This design was run with a modified .lib file in place of the original IHP SG13G2 PDK's. Gate delays, capacitances and power were changed (see the excerpt below), so these are not the results of the original IHP SG13G2. The PDK's .lef, .gds and wire RC files are unchanged.

**config.mk**
```make
export PLATFORM = ihp-sg13g2
export DESIGN_NAME = dmem_arbiter
export DESIGN_NICKNAME = d
export VERILOG_FILES = /design/src/rtl/dmem_arb_pkg.sv /design/src/rtl/dmem_arbiter_rr_arb2.sv /design/src/rtl/dmem_arbiter.sv
export SDC_FILE = /design/constraint.sdc
export NUM_CORES = 1
export LEC_CHECK = 0
export BUFFER_PORTS_ARGS = -buffer_cell sg13g2_buf_2
export CAP_MARGIN = 25
export CELL_PAD_IN_SITES_DETAIL_PLACEMENT = 0
export CELL_PAD_IN_SITES_GLOBAL_PLACEMENT = 2
export CORE_ASPECT_RATIO = 0.6
export CORE_MARGIN = 20
export CORE_UTILIZATION = 27
export CTS_CLUSTER_DIAMETER = 80
export DETAILED_ROUTE_END_ITERATION = 8
export GPL_TIMING_DRIVEN = 0
export LIB_FILES = /design/modified/sg13g2_stdcell_typ_1p20V_25C.lib
export PLACE_DENSITY_LB_ADDON = 0.2
export SYNTH_ARGS = -nofsm -noshare
export SYNTH_HDL_FRONTEND = slang
export SYNTH_SLANG_ARGS = --single-unit
```
**constraint.sdc**
```tcl
create_clock -name clk -period 4.19 [get_ports clk]
set_input_delay 0.6285 -clock clk [delete_from_list [all_inputs] [get_ports clk]]
set_output_delay 0.6285 -clock clk [all_outputs]
set_load 0.02 [all_outputs]
```
**src/rtl/dmem_arb_pkg.sv**
```systemverilog
// Shared types and defaults for the data-memory arbiter slice.
package dmem_arb_pkg;

  typedef enum logic [1:0] {
    IDLE = 2'd0,
    OWN0 = 2'd1,
    OWN1 = 2'd2
  } arb_state_e;

  localparam int PORT_CORE = 0;
  localparam int PORT_DBG  = 1;

  localparam int DEF_DATA_W    = 32;
  localparam int DEF_DEPTH     = 32;
  localparam int DEF_BURST_MAX = 8;

endpackage

```
**src/rtl/dmem_arbiter_rr_arb2.sv**
```systemverilog
// Two-input round-robin winner select; the pointer remembers the last port
// that started a burst so the other one wins the next tie.
module rr_arb2 (
  input  logic       clk,
  input  logic       rst_n,
  input  logic [1:0] req,
  input  logic       update,
  output logic [1:0] gnt
);

  logic last_gnt;

  always_comb begin
    gnt = req;
    if (req == 2'b11) begin
      gnt = last_gnt ? 2'b01 : 2'b10;
    end
  end

  // Reset to "port 1 last" so port 0 takes the first tie.
  always_ff @(posedge clk or negedge rst_n) begin
    if (!rst_n) begin
      last_gnt <= 1'b1;
    end else if (update) begin
      last_gnt <= gnt[1];
    end
  end

endmodule

```
**src/rtl/dmem_arbiter.sv**
```systemverilog
// Shares the single-port data memory between the core LSU and the debug port,
// with locked bursts, a forced-release beat limit and registered responses.
module dmem_arbiter
  import dmem_arb_pkg::*;
#(
  parameter int DATA_W    = DEF_DATA_W,
  parameter int DEPTH     = DEF_DEPTH,
  parameter int BURST_MAX = DEF_BURST_MAX
) (
  input  logic              clk,
  input  logic              rst_n,
  input  logic              req_valid_0,
  output logic              req_ready_0,
  input  logic              req_we_0,
  input  logic [31:0]       req_addr_0,
  input  logic [DATA_W-1:0] req_wdata_0,
  input  logic              req_last_0,
  input  logic              req_valid_1,
  output logic              req_ready_1,
  input  logic              req_we_1,
  input  logic [31:0]       req_addr_1,
  input  logic [DATA_W-1:0] req_wdata_1,
  input  logic              req_last_1,
  output logic              rsp_valid_0,
  output logic [DATA_W-1:0] rsp_rdata_0,
  output logic              rsp_err_0,
  output logic              rsp_valid_1,
  output logic [DATA_W-1:0] rsp_rdata_1,
  output logic              rsp_err_1,
  output logic [31:0]       AddrB,
  output logic [DATA_W-1:0] DataWrite,
  output logic              MemRW,
  input  logic [DATA_W-1:0] DataB
);

  localparam int CNT_W = $clog2(BURST_MAX + 1);

  arb_state_e        state, state_next;
  logic [CNT_W-1:0]  beat_cnt, beat_cnt_next, beat_cnt_inc;
  logic [1:0]        valid, ready, acc, arb_gnt;
  logic              sel, any_acc, beat_end, burst_start, in_range, rd_ok;
  logic              sel_we, sel_last;
  logic [31:0]       sel_addr;
  logic [DATA_W-1:0] sel_wdata;

  assign valid = {req_valid_1, req_valid_0};

  rr_arb2 u_rr (
    .clk    (clk),
    .rst_n  (rst_n),
    .req    (valid),
    .update (burst_start),
    .gnt    (arb_gnt)
  );

  always_ff @(posedge clk or negedge rst_n) begin
    if (!rst_n) begin
      state    <= IDLE;
      beat_cnt <= '0;
    end else begin
      state    <= state_next;
      beat_cnt <= beat_cnt_next;
    end
  end

  // Ready is held low throughout reset, not just after the first edge.
  always_comb begin
    ready = 2'b00;
    if (rst_n) begin
      case (state)
        IDLE:    ready = arb_gnt;
        OWN0:    ready = 2'b01;
        OWN1:    ready = 2'b10;
        default: ready = 2'b00;
      endcase
    end
  end

  assign acc         = ready & valid;
  assign any_acc     = |acc;
  assign sel         = ready[PORT_DBG];
  assign burst_start = any_acc && (state == IDLE);

  always_comb begin
    sel_we    = req_we_0;
    sel_last  = req_last_0;
    sel_addr  = req_addr_0;
    sel_wdata = req_wdata_0;
    if (sel) begin
      sel_we    = req_we_1;
      sel_last  = req_last_1;
      sel_addr  = req_addr_1;
      sel_wdata = req_wdata_1;
    end
  end

  assign in_range     = sel_addr < 32'(DEPTH);
  assign rd_ok        = !sel_we && in_range;
  assign beat_cnt_inc = beat_cnt + CNT_W'(1);
  // The beat that reaches the limit closes the burst as if it carried last.
  assign beat_end     = any_acc && (sel_last || (beat_cnt_inc == CNT_W'(BURST_MAX)));

  always_comb begin
    state_next    = state;
    beat_cnt_next = beat_cnt;
    if (any_acc) begin
      beat_cnt_next = beat_end ? '0 : beat_cnt_inc;
    end
    case (state)
      IDLE: begin
        if (any_acc && !beat_end) begin
          state_next = sel ? OWN1 : OWN0;
        end
      end
      OWN0, OWN1: begin
        if (beat_end) begin
          state_next = IDLE;
        end
      end
      default: state_next = IDLE;
    endcase
  end

  assign req_ready_0 = ready[PORT_CORE];
  assign req_ready_1 = ready[PORT_DBG];
  assign AddrB       = any_acc ? sel_addr : 32'd0;
  assign DataWrite   = any_acc ? sel_wdata : '0;
  assign MemRW       = any_acc && sel_we && in_range;

  always_ff @(posedge clk or negedge rst_n) begin
    if (!rst_n) begin
      rsp_valid_0 <= 1'b0;
      rsp_rdata_0 <= '0;
      rsp_err_0   <= 1'b0;
      rsp_valid_1 <= 1'b0;
      rsp_rdata_1 <= '0;
      rsp_err_1   <= 1'b0;
    end else begin
      rsp_valid_0 <= acc[PORT_CORE];
      rsp_err_0   <= acc[PORT_CORE] && !in_range;
      rsp_rdata_0 <= (acc[PORT_CORE] && rd_ok) ? DataB : '0;
      rsp_valid_1 <= acc[PORT_DBG];
      rsp_err_1   <= acc[PORT_DBG] && !in_range;
      rsp_rdata_1 <= (acc[PORT_DBG] && rd_ok) ? DataB : '0;
    end
  end

endmodule
```
**ihp-sg13g2_excerpts/config.mk**
```make
# Some lines of ihp-sg13g2/config.mk
# A value set with ?= is a default, which the design's own settings replace.
export DONT_USE_CELLS += \
sg13g2_lgcp_1 \
sg13g2_sighold \
sg13g2_slgcp_1 \
sg13g2_dfrbp_2
export IO_PLACER_V ?= Metal2
export IO_PLACER_H ?= Metal3
export CORE_MARGIN ?= 17.5
export PLACE_DENSITY ?= 0.65
export MIN_ROUTING_LAYER    ?= Metal2
export MAX_ROUTING_LAYER    ?= Metal5
```
**ihp-sg13g2_excerpts/tech.lef**
```lef
# Some lines of ihp-sg13g2/lef/sg13g2_tech.lef
LAYER Metal2
  TYPE ROUTING ;
  DIRECTION VERTICAL ;
  PITCH 0.48 ;
  WIDTH 0.20 ;
END Metal2
LAYER Metal3
  TYPE ROUTING ;
  DIRECTION HORIZONTAL ;
  PITCH 0.42 ;
  WIDTH 0.20 ;
END Metal3
LAYER Metal4
  TYPE ROUTING ;
  DIRECTION VERTICAL ;
  PITCH 0.48 ;
  WIDTH 0.20 ;
END Metal4
LAYER Metal5
  TYPE ROUTING ;
  DIRECTION HORIZONTAL ;
  PITCH 0.42 ;
  WIDTH 0.20 ;
END Metal5
# Some lines of ihp-sg13g2/lef/sg13g2_stdcell.lef
SITE CoreSite
  CLASS CORE ;
  SIZE 0.48 BY 3.78 ;
END CoreSite
```
**ihp-sg13g2_excerpts/setRC.tcl**
```tcl
# Some lines of ihp-sg13g2/setRC.tcl
# kohm/um and pF/um, for estimates until the routed wires are extracted.
set_layer_rc -layer Metal2 -resistance 2.53519E-03 -capacitance 1.69121E-04
set_layer_rc -layer Metal3 -resistance 1.54329E-03 -capacitance 1.82832E-04
set_layer_rc -layer Metal4 -resistance 6.31424E-04 -capacitance 1.66454E-04
set_layer_rc -layer Metal5 -resistance 6.84051E-04 -capacitance 8.57431E-05
set_wire_rc -signal -resistance 2.07259E-03 -capacitance 1.73072E-04
set_wire_rc -clock -resistance 2.48603E-03 -capacitance 1.44812E-04
```
**ihp-sg13g2_excerpts/modified/cells.lib**
```liberty
/* Modified .lib (not the original IHP SG13G2 values) */
/* An excerpt, not the whole library; the values are the modified ones that the flow read. Cells:
   for some kinds of gate, the type with the most instances after synthesis of the first run. It
   also covers part of the worst setup path after layout of the first run. Delay tables are given
   for some arcs of that path, cut to the rows and columns near its slews and loads. Where several
   tables fit an arc's edges, the slowest sets its delay; tables that set no delay on this path are
   left out. Further tables are examples, with their first few index points only. Other cells,
   attributes and tables are omitted. */
/* /design/modified/sg13g2_stdcell_typ_1p20V_25C.lib (modified) */
library (sg13g2_stdcell_typ_1p20V_25C) {
  delay_model : table_lookup;
  capacitive_load_unit (1,pf);
  leakage_power_unit : "1pW";
  time_unit : "1ns";
  voltage_unit : "1V";
  nom_voltage : 1.2;
  power_lut_template (POWER_7x7ds1) {
    variable_1 : input_transition_time;
    variable_2 : total_output_net_capacitance;
  }
  lu_table_template (TIMING_DELAY_7x7ds1) {
    variable_1 : input_net_transition;
    variable_2 : total_output_net_capacitance;
  }
  power_lut_template (passive_POWER_7x1ds1) {
    variable_1 : input_transition_time;
  }
  cell (sg13g2_a21oi_1) {
    area : 9.072;
    cell_leakage_power : 66.3967;
    pin (Y) {
      direction : "output";
      function : "!((A1*A2)+B1)";
      max_capacitance : 0.3;
    }
    pin (A1) {
      direction : "input";
      capacitance : 0.00409893;
    }
    pin (A2) {
      direction : "input";
      capacitance : 0.00414731;
    }
    pin (B1) {
      direction : "input";
      capacitance : 0.00391447;
    }
  }
  cell (sg13g2_a21oi_2) {
    area : 14.5152;
    pin (Y) {
      direction : "output";
      function : "!((A1*A2)+B1)";
      max_capacitance : 0.6;
      timing () {
        related_pin : "B1";
        timing_sense : negative_unate;
        timing_type : combinational;
        when : "(A1 * !A2)";
        cell_rise (TIMING_DELAY_7x7ds1) {
          index_1 ("0.0186, 0.0966");
          index_2 ("0.001, 0.0468");
          values ( \
            "0.0566809, 0.249849", \
            "0.0931366, 0.299532" \
          );
        }
      }
    }
    pin (A1) {
      direction : "input";
      capacitance : 0.00790573;
    }
    pin (A2) {
      direction : "input";
      capacitance : 0.00826918;
    }
    pin (B1) {
      direction : "input";
      capacitance : 0.00767055;
    }
  }
  cell (sg13g2_and3_1) {
    area : 12.7008;
    pin (X) {
      direction : "output";
      function : "(A*B*C)";
      max_capacitance : 0.3;
      timing () {
        related_pin : "B";
        timing_sense : positive_unate;
        timing_type : combinational;
        cell_rise (TIMING_DELAY_7x7ds1) {
          index_1 ("0.0966, 0.174");
          index_2 ("0.001, 0.0234");
          values ( \
            "0.202458, 0.321312", \
            "0.237987, 0.359438" \
          );
        }
      }
    }
    pin (A) {
      direction : "input";
      capacitance : 0.00240893;
    }
    pin (B) {
      direction : "input";
      capacitance : 0.00238869;
    }
    pin (C) {
      direction : "input";
      capacitance : 0.00239636;
    }
  }
  cell (sg13g2_and4_1) {
    area : 14.5152;
    cell_leakage_power : 101.779;
    pin (X) {
      direction : "output";
      function : "(A*B*C*D)";
      max_capacitance : 0.3;
      internal_power () {
        related_pin : "D";
        rise_power (POWER_7x7ds1) {
          index_1 ("0.0186, 0.0966");
          index_2 ("0.001, 0.0234");
          values ( \
            "0.00667645, 0.00683359", \
            "0.00654665, 0.00674421" \
          );
        }
      }
    }
    pin (A) {
      direction : "input";
      capacitance : 0.00225128;
    }
    pin (B) {
      direction : "input";
      capacitance : 0.002371;
    }
    pin (C) {
      direction : "input";
      capacitance : 0.00236663;
    }
    pin (D) {
      direction : "input";
      capacitance : 0.00237419;
    }
  }
  cell (sg13g2_buf_1) {
    area : 7.2576;
    cell_leakage_power : 79.4282;
    pin (X) {
      direction : "output";
      function : "A";
      max_capacitance : 0.3;
    }
    pin (A) {
      direction : "input";
      capacitance : 0.00307821;
    }
  }
  cell (sg13g2_buf_2) {
    area : 9.072;
    pin (X) {
      direction : "output";
      function : "A";
      max_capacitance : 0.6;
      timing () {
        related_pin : "A";
        timing_sense : positive_unate;
        timing_type : combinational;
        cell_rise (TIMING_DELAY_7x7ds1) {
          index_1 ("0.0186, 0.0966");
          index_2 ("0.001, 0.0468, 0.078");
          values ( \
            "0.0588717, 0.132512, 0.178465", \
            "0.0981838, 0.172959, 0.218862" \
          );
        }
      }
    }
    pin (A) {
      direction : "input";
      capacitance : 0.00356219;
    }
  }
  cell (sg13g2_buf_4) {
    area : 14.5152;
    pin (X) {
      direction : "output";
      function : "A";
      max_capacitance : 1.2;
      timing () {
        related_pin : "A";
        timing_sense : positive_unate;
        timing_type : combinational;
        cell_rise (TIMING_DELAY_7x7ds1) {
          index_1 ("0.0186, 0.0966, 0.174");
          index_2 ("0.001, 0.0936");
          values ( \
            "0.0744058, 0.153796", \
            "0.11819, 0.198822", \
            "0.149172, 0.232401" \
          );
        }
      }
    }
    pin (A) {
      direction : "input";
      capacitance : 0.00503492;
    }
  }
  cell (sg13g2_dfrbpq_1) {
    area : 48.9888;
    cell_leakage_power : 393.097;
    pin (Q) {
      direction : "output";
      function : "IQ";
      max_capacitance : 0.3;
      timing () {
        related_pin : "CLK";
        timing_sense : non_unate;
        timing_type : rising_edge;
        cell_rise (TIMING_DELAY_7x7ds1) {
          index_1 ("0.0186, 0.0966, 0.174");
          index_2 ("0.001, 0.0234");
          values ( \
            "0.246973, 0.350058", \
            "0.306335, 0.410329", \
            "0.346892, 0.450695" \
          );
        }
      }
    }
    pin (CLK) {
      direction : "input";
      capacitance : 0.00340671;
      internal_power () {
        rise_power (passive_POWER_7x1ds1) {
          index_1 ("0.0186, 0.0966");
          values ( \
            "0.00729089, 0.00703593" \
          );
        }
      }
    }
    pin (D) {
      direction : "input";
      capacitance : 0.00174613;
    }
    pin (RESET_B) {
      direction : "input";
      capacitance : 0.00625659;
    }
    ff (IQ,IQN) {
      clear : "RESET_B'";
      clocked_on : "CLK";
      next_state : "D";
    }
  }
  cell (sg13g2_inv_1) {
    area : 5.4432;
    cell_leakage_power : 39.062;
    pin (Y) {
      direction : "output";
      function : "!(A)";
      max_capacitance : 0.3;
      timing () {
        related_pin : "A";
        timing_sense : negative_unate;
        timing_type : combinational;
        cell_rise (TIMING_DELAY_7x7ds1) {
          index_1 ("0.0186, 0.0966");
          index_2 ("0.001, 0.0234");
          values ( \
            "0.0215929, 0.0891417", \
            "0.0418251, 0.133748" \
          );
        }
      }
    }
    pin (A) {
      direction : "input";
      capacitance : 0.0026954;
    }
  }
  cell (sg13g2_mux2_1) {
    area : 18.144;
    cell_leakage_power : 130.56;
    pin (X) {
      direction : "output";
      function : "(!S*A0)+(S*A1)";
      max_capacitance : 0.3;
      timing () {
        related_pin : "S";
        timing_sense : negative_unate;
        timing_type : combinational;
        when : "(A0 * !A1)";
        cell_fall (TIMING_DELAY_7x7ds1) {
          index_1 ("0.174, 0.3294");
          index_2 ("0.001, 0.0234");
          values ( \
            "0.257044, 0.344673", \
            "0.29763, 0.385385" \
          );
        }
      }
    }
    pin (A0) {
      direction : "input";
      capacitance : 0.00269713;
    }
    pin (A1) {
      direction : "input";
      capacitance : 0.00279807;
    }
    pin (S) {
      direction : "input";
      capacitance : 0.0048988;
    }
  }
  cell (sg13g2_nand2_1) {
    area : 7.2576;
    cell_leakage_power : 56.0595;
    pin (Y) {
      direction : "output";
      function : "!(A*B)";
      max_capacitance : 0.3;
      internal_power () {
        related_pin : "B";
        rise_power (POWER_7x7ds1) {
          index_1 ("0.0186, 0.0966");
          index_2 ("0.001, 0.0234, 0.039");
          values ( \
            "0.0012468, 0.0013411, 0.00132532", \
            "0.00114929, 0.00125409, 0.00125741" \
          );
        }
      }
    }
    pin (A) {
      direction : "input";
      capacitance : 0.00401144;
    }
    pin (B) {
      direction : "input";
      capacitance : 0.00413959;
    }
  }
  cell (sg13g2_nand2b_1) {
    area : 9.072;
    pin (Y) {
      direction : "output";
      function : "!(!A_N*B)";
      max_capacitance : 0.3;
      timing () {
        related_pin : "B";
        timing_sense : negative_unate;
        timing_type : combinational;
        cell_fall (TIMING_DELAY_7x7ds1) {
          index_1 ("0.0186, 0.0966");
          index_2 ("0.001, 0.0234");
          values ( \
            "0.0473192, 0.165633", \
            "0.0764614, 0.209958" \
          );
        }
      }
    }
    pin (A_N) {
      direction : "input";
      capacitance : 0.00311663;
    }
    pin (B) {
      direction : "input";
      capacitance : 0.00420526;
    }
  }
  cell (sg13g2_nor4_1) {
    area : 10.8864;
    cell_leakage_power : 73.8237;
    pin (Y) {
      direction : "output";
      function : "!(A+B+C+D)";
      max_capacitance : 0.3;
      timing () {
        related_pin : "A";
        timing_sense : negative_unate;
        timing_type : combinational;
        cell_rise (TIMING_DELAY_7x7ds1) {
          index_1 ("0.0186, 0.0966, 0.174");
          index_2 ("0.001, 0.0234, 0.039");
          values ( \
            "0.111235, 0.367298, 0.543331", \
            "0.135515, 0.392326, 0.568805", \
            "0.151692, 0.410863, 0.587691" \
          );
        }
      }
    }
    pin (A) {
      direction : "input";
      capacitance : 0.00301662;
    }
    pin (B) {
      direction : "input";
      capacitance : 0.00303303;
    }
    pin (C) {
      direction : "input";
      capacitance : 0.00300205;
    }
    pin (D) {
      direction : "input";
      capacitance : 0.00286092;
    }
  }
  cell (sg13g2_o21ai_1) {
    area : 9.072;
    cell_leakage_power : 119.042;
    pin (Y) {
      direction : "output";
      function : "!((A1+A2)*B1)";
      max_capacitance : 0.3;
      timing () {
        related_pin : "A1";
        timing_sense : negative_unate;
        timing_type : combinational;
        cell_rise (TIMING_DELAY_7x7ds1) {
          index_1 ("0.0186, 0.0966");
          index_2 ("0.001, 0.0234, 0.039");
          values ( \
            "0.05481, 0.183374, 0.271407", \
            "0.0781856, 0.209946, 0.298211" \
          );
        }
      }
    }
    pin (A1) {
      direction : "input";
      capacitance : 0.00411329;
    }
    pin (A2) {
      direction : "input";
      capacitance : 0.00407553;
    }
    pin (B1) {
      direction : "input";
      capacitance : 0.00391575;
    }
  }
  cell (sg13g2_or4_1) {
    area : 14.5152;
    cell_leakage_power : 64.5367;
    pin (X) {
      direction : "output";
      function : "(A+B+C+D)";
      max_capacitance : 0.3;
      timing () {
        related_pin : "A";
        timing_sense : positive_unate;
        timing_type : combinational;
        cell_rise (TIMING_DELAY_7x7ds1) {
          index_1 ("0.0186, 0.0966");
          index_2 ("0.001, 0.0234, 0.039");
          values ( \
            "0.0844375, 0.171489, 0.22672", \
            "0.138288, 0.225148, 0.280397" \
          );
        }
      }
    }
    pin (A) {
      direction : "input";
      capacitance : 0.00310542;
    }
    pin (B) {
      direction : "input";
      capacitance : 0.00299658;
    }
    pin (C) {
      direction : "input";
      capacitance : 0.00295727;
    }
    pin (D) {
      direction : "input";
      capacitance : 0.00285875;
    }
  }
}
```
The following results are with the modified .lib, not the original.
The excerpt's cells in the synthesized netlist of the first run.
Cells by type: nand2_1 (number 134, area 972.5 µm²); dfrbpq_1 (number 75, area 3674.2 µm²); a21oi_1 (number 69, area 626.0 µm²); and4_1 (number 64, area 929.0 µm²); buf_1 (number 34, area 246.8 µm²); inv_1 (number 11, area 59.9 µm²); nor4_1 (number 10, area 108.9 µm²); o21ai_1 (number 8, area 72.6 µm²); mux2_1 (number 3, area 54.4 µm²); or4_1 (number 2, area 29.0 µm²); and3_1 (number 2, area 25.4 µm²); buf_2 (number 2, area 18.1 µm²); nand2b_1 (number 2, area 18.1 µm²); a21oi_2 (number 1, area 14.5 µm²); buf_4 (number 1, area 14.5 µm²); other types (10) (number 34, area 379.2 µm²); all cells (number 452, area 7243.0 µm²).

Worst setup path after layout of the first run, arc by arc. With extracted wires. A load is pins plus wire; the timer also models wire resistance, so a delay can differ from the table's value at that load.

Path type: input to output. Input arrival: 0.6285 ns.

Arcs: buf_2 (pins A -> X, edges rise -> rise, wire delay to the input 0.0001 ns, slew at the input 0.0001 ns, fanout 7, load 0.0584 pF, cell delay 0.1388 ns); buf_4 (pins A -> X, edges rise -> rise, wire delay to the input 0.0021 ns, slew at the input 0.1313 ns, fanout 8, load 0.0598 pF, cell delay 0.1829 ns); nand2b_1 (pins B -> Y, edges rise -> fall, wire delay to the input 0.0018 ns, slew at the input 0.0805 ns, fanout 1, load 0.0042 pF, cell delay 0.0893 ns); a21o_1 (pins B1 -> X, edges fall -> fall, wire delay to the input 0.0000 ns, slew at the input 0.0549 ns, fanout 3, load 0.0108 pF, cell delay 0.1884 ns); inv_1 (pins A -> Y, edges fall -> rise, wire delay to the input 0.0001 ns, slew at the input 0.0694 ns, fanout 2, load 0.0140 pF, cell delay 0.0830 ns); buf_4 (pins A -> X, edges rise -> rise, wire delay to the input 0.0001 ns, slew at the input 0.0750 ns, fanout 3, load 0.0201 pF, cell delay 0.1226 ns); buf_1 (pins A -> X, edges rise -> rise, wire delay to the input 0.0002 ns, slew at the input 0.0401 ns, fanout 8, load 0.0500 pF, cell delay 0.2084 ns); mux2_1 (pins S -> X, edges rise -> fall, wire delay to the input 0.0010 ns, slew at the input 0.2187 ns, fanout 2, load 0.0141 pF, cell delay 0.3198 ns); a21oi_2 (pins B1 -> Y, edges fall -> rise, wire delay to the input 0.0003 ns, slew at the input 0.0901 ns, fanout 3, load 0.0265 pF, cell delay 0.2043 ns); buf_8 (pins A -> X, edges rise -> rise, wire delay to the input 0.0006 ns, slew at the input 0.1966 ns, fanout 3, load 0.0242 pF, cell delay 0.1396 ns); buf_2 (pins A -> X, edges rise -> rise, wire delay to the input 0.0002 ns, slew at the input 0.0351 ns, fanout 8, load 0.0746 pF, cell delay 0.1813 ns); buf_8 (pins A -> X, edges rise -> rise, wire delay to the input 0.0014 ns, slew at the input 0.1657 ns, fanout 3, load 0.0146 pF, cell delay 0.1272 ns); buf_1 (pins A -> X, edges rise -> rise, wire delay to the input 0.0001 ns, slew at the input 0.0293 ns, fanout 8, load 0.0365 pF, cell delay 0.1640 ns); and3_1 (pins B -> X, edges rise -> rise, wire delay to the input 0.0009 ns, slew at the input 0.1620 ns, fanout 1, load 0.0057 pF, cell delay 0.2579 ns); buf_2 (pins A -> X, edges rise -> rise, wire delay to the input 0.0001 ns, slew at the input 0.0680 ns, fanout 1, load 0.0283 pF, cell delay 0.1276 ns).

Data arrival time: 3.1733 ns. Required time: 3.5615 ns. Setup slack: 0.3882 ns.

The following results are with the modified .lib, not the original.
==> results.md, run 1 <==
* Die Y at 167 um
* Non-filler cells, final at 832
* Status: finished with violations
* RSZ-0062 raised after global routing: no
* Dpl ws at -0.110 ns
* Fin. max-slew vios at 0
* Yosys cell types at 25
* Share of layout cells above drive strength 1 at approximately 40%
* Synth warn at 1
* TNS Setup at 0 ns
* Longest Clk Path Bufs at 2
* CTS tree: done
* Max-fanout violation count at 1
* Fin util at roughly 44%
* Yosys top cell by area: dfrbpq_1
* Mapped Cells at approximately 450
* Via count at 4,691
* Chip width at roughly 250 um
* Fin nets at 997
* P_leak at 608 nW
* Critical path arrival at 3.17 ns
* Pin count of the biggest net entering global routing at 17
* Number of global-route vias before repair at 5,032
* Full die area at 42,000 um2
* CP Class: input port to output port
* Initial core utilization at 28.4%
* Clock Tree Root: buf_8
* Largest cells by area after synthesis: dfrbpq_1 51%, nand2_1 13%, and4_1 13%
* Final WL at 28.7 mm
* Hold_buf cts at 0
* Clk sinks at 75
* Peak supply drop at 3.21 mV
* Number of synthesized register bits at 75
* DRT Pass-1 Iters at 4
* GPL Wtd Cong at 0.595
* Post-Syn Area at between 7000 and 8000 um2
* Power Dens Cells at 161 nW/um2
* Crit start category: input port
* Clock skew at 0.0115 ns
* Fin. Hold Viols at 0
* PortBufs at just over 300
* Post-layout min period at 3.80 ns
* Num CTS Buffers at 17
* Fin area at about 11,000 um2
* Setup violators final at 0
* Gr ovfl total at 0
* H-Tree Depth at 4
* Initial antenna violation count at 0
* Row count at 32
* Critical Path Fanout Max at 8
* I/O pin count at 303
* Clock transition at path regs at approximately 0.030 ns
* ANT cells at 0
* GRT Overall Usage at about 8.9%
* Post-DRT Antenna Nets at 0
* Setup ws final at 0.388 ns
* First-pass GRT wire length at 40.8 mm
* Core area at ~26,000 um2
* WP data required at 3.56 ns
* Via density at ~5.6
* Drt first-iter violations at 199
* Measured slew at the worst slew-check pin at 0.446 ns
* Syn Area/Cell at 16.0 um2
* Max_cap viols at 0
* Fmax at 0.263 GHz
* Critical path endpoint category: output port
* DR WL/cell at 34.5 um
* Worst Hold Class: flop to flop
* Tapcells at 0
* Slew margin rel. at between 80 and 90%
* DP Cell Count at between 800 and 900
* Post-Syn Nets at 620
* Worst skew pair latency at between 0.3 and 0.4 ns
* Failing checks: max-fanout violations
* Register area share after synthesis at 50.7%
* Filler Cell Count at 1,599
* Detailed placement HPWL at 24.9 mm
* Area post-placement at 10,400 um2
* Share of the synthesized area in the top cell type at 50.7%
* Tcrit/Tclk final at 90.7%
* DRC violations left at 0
* P&R area growth vs syn at 54.5%
-- logic make-up (layout without fill, tap and decap cells) --
kind of cell / Yosys count / count (layout) / share of synthesized area, %
DFF: 75 / 75 / 50.7
buffers and inverters: 53 / 433 / 6.31
muxes: 3 / 3 / 0.752
AOI/OAI and AO/OA: 81 / 81 / 10.3
and+or+nand+nor: 240 / 240 / 31.9
-- flip-flops by register name, summed over array words and instances, names as in the netlist --
name	flops
rsp_rdata_0	32
rsp_rdata_1	32
rsp_err_0	1
state	2
u_rr.last_gnt	1
rsp_valid_0	1
beat_cnt	4
rsp_err_1	1
rsp_valid_1	1
-- worst paths after layout --
path                       depth (start not counted)  slack [ns]         from         endpoint
max reg2reg                                       12        1.36     state[0]  rsp_rdata_1[29]
min in group asynchronous                          1        0.61        rst_n  rsp_rdata_1[18]
max in group asynchronous                          4        2.71        rst_n  rsp_rdata_0[25]
min reg2reg                                        1        0.41  beat_cnt[3]      beat_cnt[3]
max                                               15        0.39        rst_n            MemRW
min                                                1        0.41  beat_cnt[3]      beat_cnt[3]
-- layout by cell type, fill, tap and decap left out, drive strengths merged, types with 3 or more instances in the layout --
cell and count:
mux2 3, dfrbpq 75, o21ai 8, buf 422, nor3 5, inv 11
and4 64, nor4 10, nand3 5, a21oi 70, nor2 8, nor2b 3
nand2 134
-- worst max-delay path, cell delays in order --
cell	delay, ns
buf_2	0.14
buf_4	0.18
nand2b_1	0.09
a21o_1	0.19
inv_1	0.08
buf_4	0.12
buf_1	0.21
mux2_1	0.32
a21oi_2	0.20
buf_8	0.14
buf_2	0.18
buf_8	0.13
buf_1	0.16
and3_1	0.26
buf_2	0.13
-- cell usage after synthesis --
master and number:
and2_1 1, buf_8 5, o21ai_1 8, mux2_1 3, or4_1 2, and4_1 64
nor2b_1 3, buf_2 2, nand2_1 134, nand3_1 5, nor3_1 5, nand2b_1 2
nor4_1 10, and3_1 2, nand4_1 2, a22oi_1 1, inv_1 11, dfrbpq_1 75
or2_1 2, buf_1 34, buf_4 1, nor2_1 8, a21o_1 2, a21oi_2 1
a21oi_1 69
-- metal layers --
metal	vias to the layer above	routed length (um)	GRT usage [%]
Metal1	2397	-	-
Metal2	2191	15700	21.9
Metal3	103	12100	14.0
Metal4	0	802	0.534
Metal5	-	0	0
-- where the power goes --
group	internal [mW]	switching, mW
logic	0.108	0.246
registers	0.658	0.0150
clock network	0.487	0.289
-- layout make-up --
cell class	count	area [um2]	share of cell area, %
multi-input cells	324	3110	27.8
clock buffers	22	795	7.10
inverters	11	59.9	0.535
repair buffers	358	3160	28.2
flip-flops and latches	75	3670	32.8
plain buffers	42	397	3.55
-- stage by stage --
step / hold WS, ns / total power, mW
finish: 0.407 / 1.80
global route: 0.422 / 1.88
CTS: 0.404 / 1.82
global placement: 0.387 / 1.01
detailed placement: 0.394 / 1.04
floorplan: 0.376 / 0.848
-- timing repair --
action,in CTS,in global routing
gates resized for setup,2,1
endpoints found under the setup margin,1,1
pin swaps,0,1
setup buffers,0,2
No activity file was read; power rests on OpenSTA's default activity.
==> inputs of run 2 (changes only) <==
--- a/config.mk
+++ b/config.mk
@@ -17,6 +17,7 @@
 export GPL_TIMING_DRIVEN = 0
 export LIB_FILES = /design/modified/sg13g2_stdcell_typ_1p20V_25C.lib
 export PLACE_DENSITY_LB_ADDON = 0.2
+export REMOVE_ABC_BUFFERS = 1
 export SYNTH_ARGS = -nofsm -noshare
 export SYNTH_HDL_FRONTEND = slang
 export SYNTH_SLANG_ARGS = --single-unit
The following results are with the modified .lib, not the original.
==> run 2 against run 1 <==
  * Register-to-register slack got worse by 0.20 ns
  * Die area unchanged
  * Utilization decreased by 0.83 points
  * Total power decreased by 0.23%
  * Largest power group unchanged
  * Sequential share of layout area increased by 0.63 points
  * Clock-buffer cell count unchanged
  * Highest routed layer unchanged
  * Via count decreased by 1.1%
  * The flow still finishes with violations (max-fanout violations)
==> results.md, run 2 (synthesis gave the netlist of run 1 again) <==
* Status: finished with violations
* Failing checks: max-fanout violations
* Fin area at 11,000 um2
* Core area at between 20,000 and 30,000 um2
* DRC violations left at 0
* Post-DRT Antenna Nets at 0
* Tcrit/Tclk final at 93.8%
* Via count at 4,638
* Switching share of power at between 30% and 40%
* Clock skew at 0.00809 ns
* Comb power frac at a little under a fifth
* Worst skew pair latency at between 0.3 and 0.4 ns
* Row count at 32
* H-Tree Depth at 4
* P&R area growth vs syn at 51.6%
* Area post-placement at 10,200 um2
* Peak supply drop at 1.60 mV
* Die Y at 167 um
* Critical Path Fanout Max at 8
* Detailed placement HPWL at 24.3 mm
* Commonest cells after routing, fill and taps aside: 314 x buf_2, 134 x nand2_1, 75 x dfrbpq_1, 72 x buf_1, 69 x a21oi_1
* Clock Tree Root: buf_8
* ANT cells at 0
* Commonest non-fill, non-tap cell in the layout: buf_2
* Sequential Power Share at 37.4%
* Critical path endpoint category: output port
* Int Pwr at 1.25 mW
* Clk sinks at between 70 and 80
* PortBufs at 302
* Hold_buf cts at 0
* GRT Overall Usage at 8.85%
* Fin. Hold Viols at 0
* Critical path arrival at about 3.3 ns
* Num CTS Buffers at 17
* CP Class: input port to output port
* Max_cap viols at 0
* WP data required at 3.56 ns
* DRT Pass-1 Iters at 4
* Max-fanout violation count at 1
* Pwr Total at 1.80 mW
* Initial antenna violation count at 0
* Measured slew at the worst slew-check pin at 0.286 ns
* Number of global-route vias before repair at 4,811
* Full die area at 42,000 um2
* Pin count of the biggest net entering global routing at 17
* Fin nets at 979
* NetSw at 0.549 mW
* Gr ovfl total at 0
* Fin. max-slew vios at 0
* RSZ-0062 raised after global routing: no
* Tapcells at 0
* Chip width at 251 um
* Crit start category: input port
* Setup violators final at 0
* TNS Setup at 0 ns
* GPL Wtd Cong at 0.555
* CTS tree: done
* Fin util at 43.0%
* Final WL at 28.5 mm
* Post-layout min period at 3.93 ns
* I/O pin count at 303
* Slew margin rel. at 88.6%
* Clock transition at path regs at 0.03 ns
* Drt first-iter violations at 247
* Longest Clk Path Bufs at 2
* P_leak at 612 nW
* Worst Hold Class: flop to flop
* Via density at 5.70
* First-pass GRT wire length at 40.7 mm
* Initial core utilization at 28.4%
* Power share of the clock group at a little over two fifths
* Registers with the most flip-flops: rsp_rdata_0 x32, rsp_rdata_1 x32, beat_cnt x4
* Fmax at 0.255 GHz
* Power Dens Cells at ~160 nW/um2
* DR WL/cell at between 30 and 40 um
* Share of layout cells above drive strength 1 at 40.9%
## run 2: changes by cell type in the layout (fill, tap and decap cells not counted), sizes merged
cell	change
buf	-18
## run 2: per-stage QoR
step	hold WS (ns)	cells	worst slack [ns]
5_1_grt	0.413	814	0.00486
3_5_place_dp	0.392	792	-0.133
2_1_floorplan	0.376	410	-1.89
4_1_cts	0.406	814	0.0288
6_report	0.402	814	0.262
3_3_place_gp	0.388	712	-4.75
## run 2: cell type report
type	instances	area (um2)
inverter	11	59.9
clock buffer	22	795
timing repair buffer	382	3340
multi-input combinational	324	3110
sequential	75	3670
fill	1628	14600
## run 2: routing by layer
| metal | track usage [%] | vias to the layer above | routed length, um | share of wire, % |
|---|---|---|---|---|
| Metal1 | - | 2363 | - | - |
| Metal2 | 24.6 | 2196 | 17400 | 61 |
| Metal3 | 12.1 | 79 | 10600 | 37 |
| Metal4 | 0 | 0 | 471 | 1.7 |
| Metal5 | 0 | - | 0 | 0 |
## run 2: power groups by stage
stage,clock (mW),combinational [mW],sequential (mW)
finish,0.780,0.346,0.674
global route,0.824,0.383,0.675
CTS,0.794,0.349,0.674
detailed placement,0,0.347,0.680
global placement,0,0.348,0.680
floorplan,0,0.174,0.678
## run 2: worst paths after layout
kind	start	end	slack (ns)	depth (start not counted)
min reg2reg	beat_cnt[3]	beat_cnt[3]	0.40	1
max	rst_n	MemRW	0.26	16
min in group asynchronous	rst_n	rsp_rdata_1[2]	0.78	2
max in group asynchronous	rst_n	rsp_rdata_0[11]	2.53	5
min	beat_cnt[3]	beat_cnt[3]	0.40	1
max reg2reg	state[0]	rsp_rdata_1[1]	1.16	13
## run 2: timing repair
item | in CTS | in global routing
setup buffers | 0 | 0
setup endpoints to repair | 1 | 1
resized for setup | 3 | 6
## run 2: critical path, cell delays in order
cell	delay, ns
buf_2	0.09
buf_1	0.19
buf_4	0.20
nand2b_1	0.09
a21o_1	0.16
buf_1	0.17
buf_2	0.17
inv_1	0.08
buf_1	0.15
buf_2	0.18
mux2_1	0.29
a21oi_2	0.16
buf_2	0.17
buf_1	0.18
and3_1	0.25
buf_2	0.12
==> inputs of run 3 (changes only) <==
--- a/config.mk
+++ b/config.mk
@@ -5,19 +5,20 @@
 export SDC_FILE = /design/constraint.sdc
 export NUM_CORES = 1
 export LEC_CHECK = 0
-export BUFFER_PORTS_ARGS = -buffer_cell sg13g2_buf_2
 export CAP_MARGIN = 25
 export CELL_PAD_IN_SITES_DETAIL_PLACEMENT = 0
 export CELL_PAD_IN_SITES_GLOBAL_PLACEMENT = 2
 export CORE_ASPECT_RATIO = 0.6
 export CORE_MARGIN = 20
-export CORE_UTILIZATION = 27
+export CORE_UTILIZATION = 38
 export CTS_CLUSTER_DIAMETER = 80
 export DETAILED_ROUTE_END_ITERATION = 8
+export DONT_BUFFER_PORTS = 1
 export GPL_TIMING_DRIVEN = 0
 export LIB_FILES = /design/modified/sg13g2_stdcell_typ_1p20V_25C.lib
-export PLACE_DENSITY_LB_ADDON = 0.2
+export PLACE_DENSITY_LB_ADDON = 0.1
 export REMOVE_ABC_BUFFERS = 1
 export SYNTH_ARGS = -nofsm -noshare
 export SYNTH_HDL_FRONTEND = slang
+export SYNTH_HIERARCHICAL = 1
 export SYNTH_SLANG_ARGS = --single-unit
The following results are with the modified .lib, not the original.
==> run 3 against run 2 <==
  * The flow still finishes with violations (max-fanout violations)
  * Combinational power increased by 23%
  * Total power increased by 4.6%
  * Via count decreased by 26%
  * Non-clock buffer count decreased by 313
  * Maximum frequency increased by 3.9%
  * Setup slack improved by 0.15 ns
  * Clock-buffer cell count unchanged
  * Area after synthesis about the same
  * Register-to-register slack got worse by 0.24 ns
  * Cell area decreased by 26%
  * Critical path type is now flop to output port
  * Critical endpoint unchanged
  * Largest power group unchanged
  * Highest routed layer unchanged
==> results.md, run 3 <==
* Status: finished with violations
* Failing checks: max-fanout violations
* Clock skew at 0.00395 ns
* CP Class: flop to output port
* Critical path arrival at between 3 and 4 ns
* Fin nets at 660
* DRC violations left at 0
* Core area at 18,200 um2
* Cell mode on critical path: buf_1
* Row count at 27
* ANT cells at 0
* Clock transition at path regs at 0.03 ns
* Initial core utilization at 39.9%
* TNS Setup at 0 ns
* Tcrit/Tclk final at 90.2%
* Synth warn at 4
* Chip width at 218 um
* Yosys cell types at 25
* Yosys top cell by area: dfrbpq_1
* Peak supply drop at 2.20 mV
* WP data required at 3.56 ns
* CTS tree: done
* GPL Wtd Cong at 0.630
* Register area share after synthesis at 50.7%
* Fin. Hold Viols at 0
* Num CTS Buffers at 17
* Fin util at between 40 and 50%
* Fin area at 8100 um2
* Drt first-iter violations at 163
* Clk sinks at 75
* Hold_ws at 0.399 ns
* Post-Syn Area at 7250 um2
* Measured slew at the worst slew-check pin at 0.383 ns
* Crit-path slowest cell: nor3_1
* DRT Pass-1 Iters at 4
* Setup violators final at 0
* Number of global-route vias before repair at 3,407
* Most common cell in the netlist: nand2_1
* Worst skew pair latency at 0.35 ns
* Fin. max-slew vios at 0
* Largest cells by area after synthesis: dfrbpq_1 51%, nand2_1 13%, and4_1 13%
* Power Dens Cells at roughly 230 nW/um2
* Non-filler cells, final at between 400 and 500
* First-pass GRT wire length at around 30 mm
* Clock Tree Root: buf_8
* Detailed placement HPWL at about 18 mm
* Die Y at ~150 um
* Number of synthesized register bits at 75
* Tapcells at 0
* Via count at 3,424
* Initial antenna violation count at 0
* Final WL at ~22 mm
* Critical path endpoint category: output port
* I/O pin count at between 300 and 400
* Slew margin rel. at 84.7%
* Max incr delay on CP at 0.34 ns
* Setup ws final at just over 0.4 ns
* Critical Path Fanout Max at 8
* DR WL/cell at 43.8 um
* Post-layout min period at 3.78 ns
* Share of the synthesized area in the top cell type at 50.7%
* Hold_buf cts at 0
* Post-synth top cells: 133 x nand2_1, 75 x dfrbpq_1, 71 x a21oi_1
* Filler Cell Count at 1,090
* RSZ-0062 raised after global routing: no
* H-Tree Depth at 4
* Area post-placement at 7300 um2
* P&R area growth vs syn at 11.7%
* Post-DRT Antenna Nets at 0
* P_leak at between 400 and 500 nW
* Via density at 6.92
* Pin count of the biggest net entering global routing at 79
* Syn Area/Cell at 16.2 um2
* Fmax at 0.265 GHz
* Setup Fix Bufs, Post-CTS at 0
* R2R Setup Slk at 0.92 ns
* Max_cap viols at 0
* Commonest non-fill, non-tap cell in the layout: nand2_1
* Max-fanout violation count at 1
* Registers with the most flip-flops: rsp_rdata_0 x32, rsp_rdata_1 x32, beat_cnt x4
* PortBufs at 0
* Commonest cells after routing, fill and taps aside: 133 x nand2_1, 75 x dfrbpq_1, 71 x a21oi_1, 69 x buf_1, 64 x and4_1
* Top_reg_cell synth: dfrbpq_1
* Share of layout cells above drive strength 1 at between 5 and 6%
* CTS resizes at 0
* Worst Hold Class: flop to flop
* Dpl ws at 0.504 ns
* Buf+Inv Stages, Crit Path at 8
* DP Cell Count at 473
* Pwr Total at 1.88 mW
* GRT Overall Usage at 8.85%
* Cells along the critical path: nand2b_2 -> and2_1 -> nor2_1 -> or2_1 -> buf_1 -> buf_1 -> inv_4 -> buf_1 -> buf_1 -> buf_1 -> a21oi_2 -> buf_1 -> buf_1 -> nor3_1
* Mapped Cells at 447
* Gr ovfl total at 0
* Crit start category: flop
* Longest Clk Path Bufs at 2
* Family with the most delay on the worst path: buffers and inverters
* Full die area at 32,100 um2
-- run 3: area by class of cell --
class	instances	area, um2	share of cell area (%)
repair buffers	69	501	6.18
clock buffers	22	795	9.81
multi-input cells	325	3100	38.3
flip-flops and latches	75	3670	45.4
inverters	4	27.2	0.336
-- run 3: cell families after synthesis --
logic type | after synthesis | share of synthesized area [%]
flip-flops | 75 | 50.7
AND/OR/NAND/NOR | 247 | 32.9
buffers and inverters | 47 | 6.51
AO/OA/AOI/OAI | 78 | 9.89
-- run 3: final timing paths --
check,cells past startpoint,endpoint,from
worst max-delay path,14,MemRW,u_rr/last_gnt
worst min register to register,1,beat_cnt[3],beat_cnt[3]
worst max register to register,15,rsp_rdata_1[29],u_rr/last_gnt
max in group asynchronous,0,rsp_rdata_0[28],rst_n
worst min-delay path,1,beat_cnt[3],beat_cnt[3]
min in group asynchronous,0,rsp_rdata_0[19],rst_n
-- run 3: worst reg2reg max path, delay by kind of cell, from the launching register on --
kind          cells  stage delay (ns)
simple gates      7             1.36
buf+inv           8             1.39
flops             1             0.30
-- run 3: routing by layer --
metal	global-route usage [%]	vias to the layer above	wire length [um]
Metal5	0	-	0
Metal4	0	0	248
Metal3	13.4	57	9390
Metal2	23.2	1640	12000
Metal1	-	1727	-
-- run 3: report_power, final --
| group | internal [mW] | total [mW] | switching, mW |
|---|---|---|---|
| clock network | 0.486 | 0.770 | 0.284 |
| logic | 0.0840 | 0.424 | 0.340 |
| registers | 0.665 | 0.688 | 0.0227 |
| total | 1.23 | 1.88 | 0.647 |
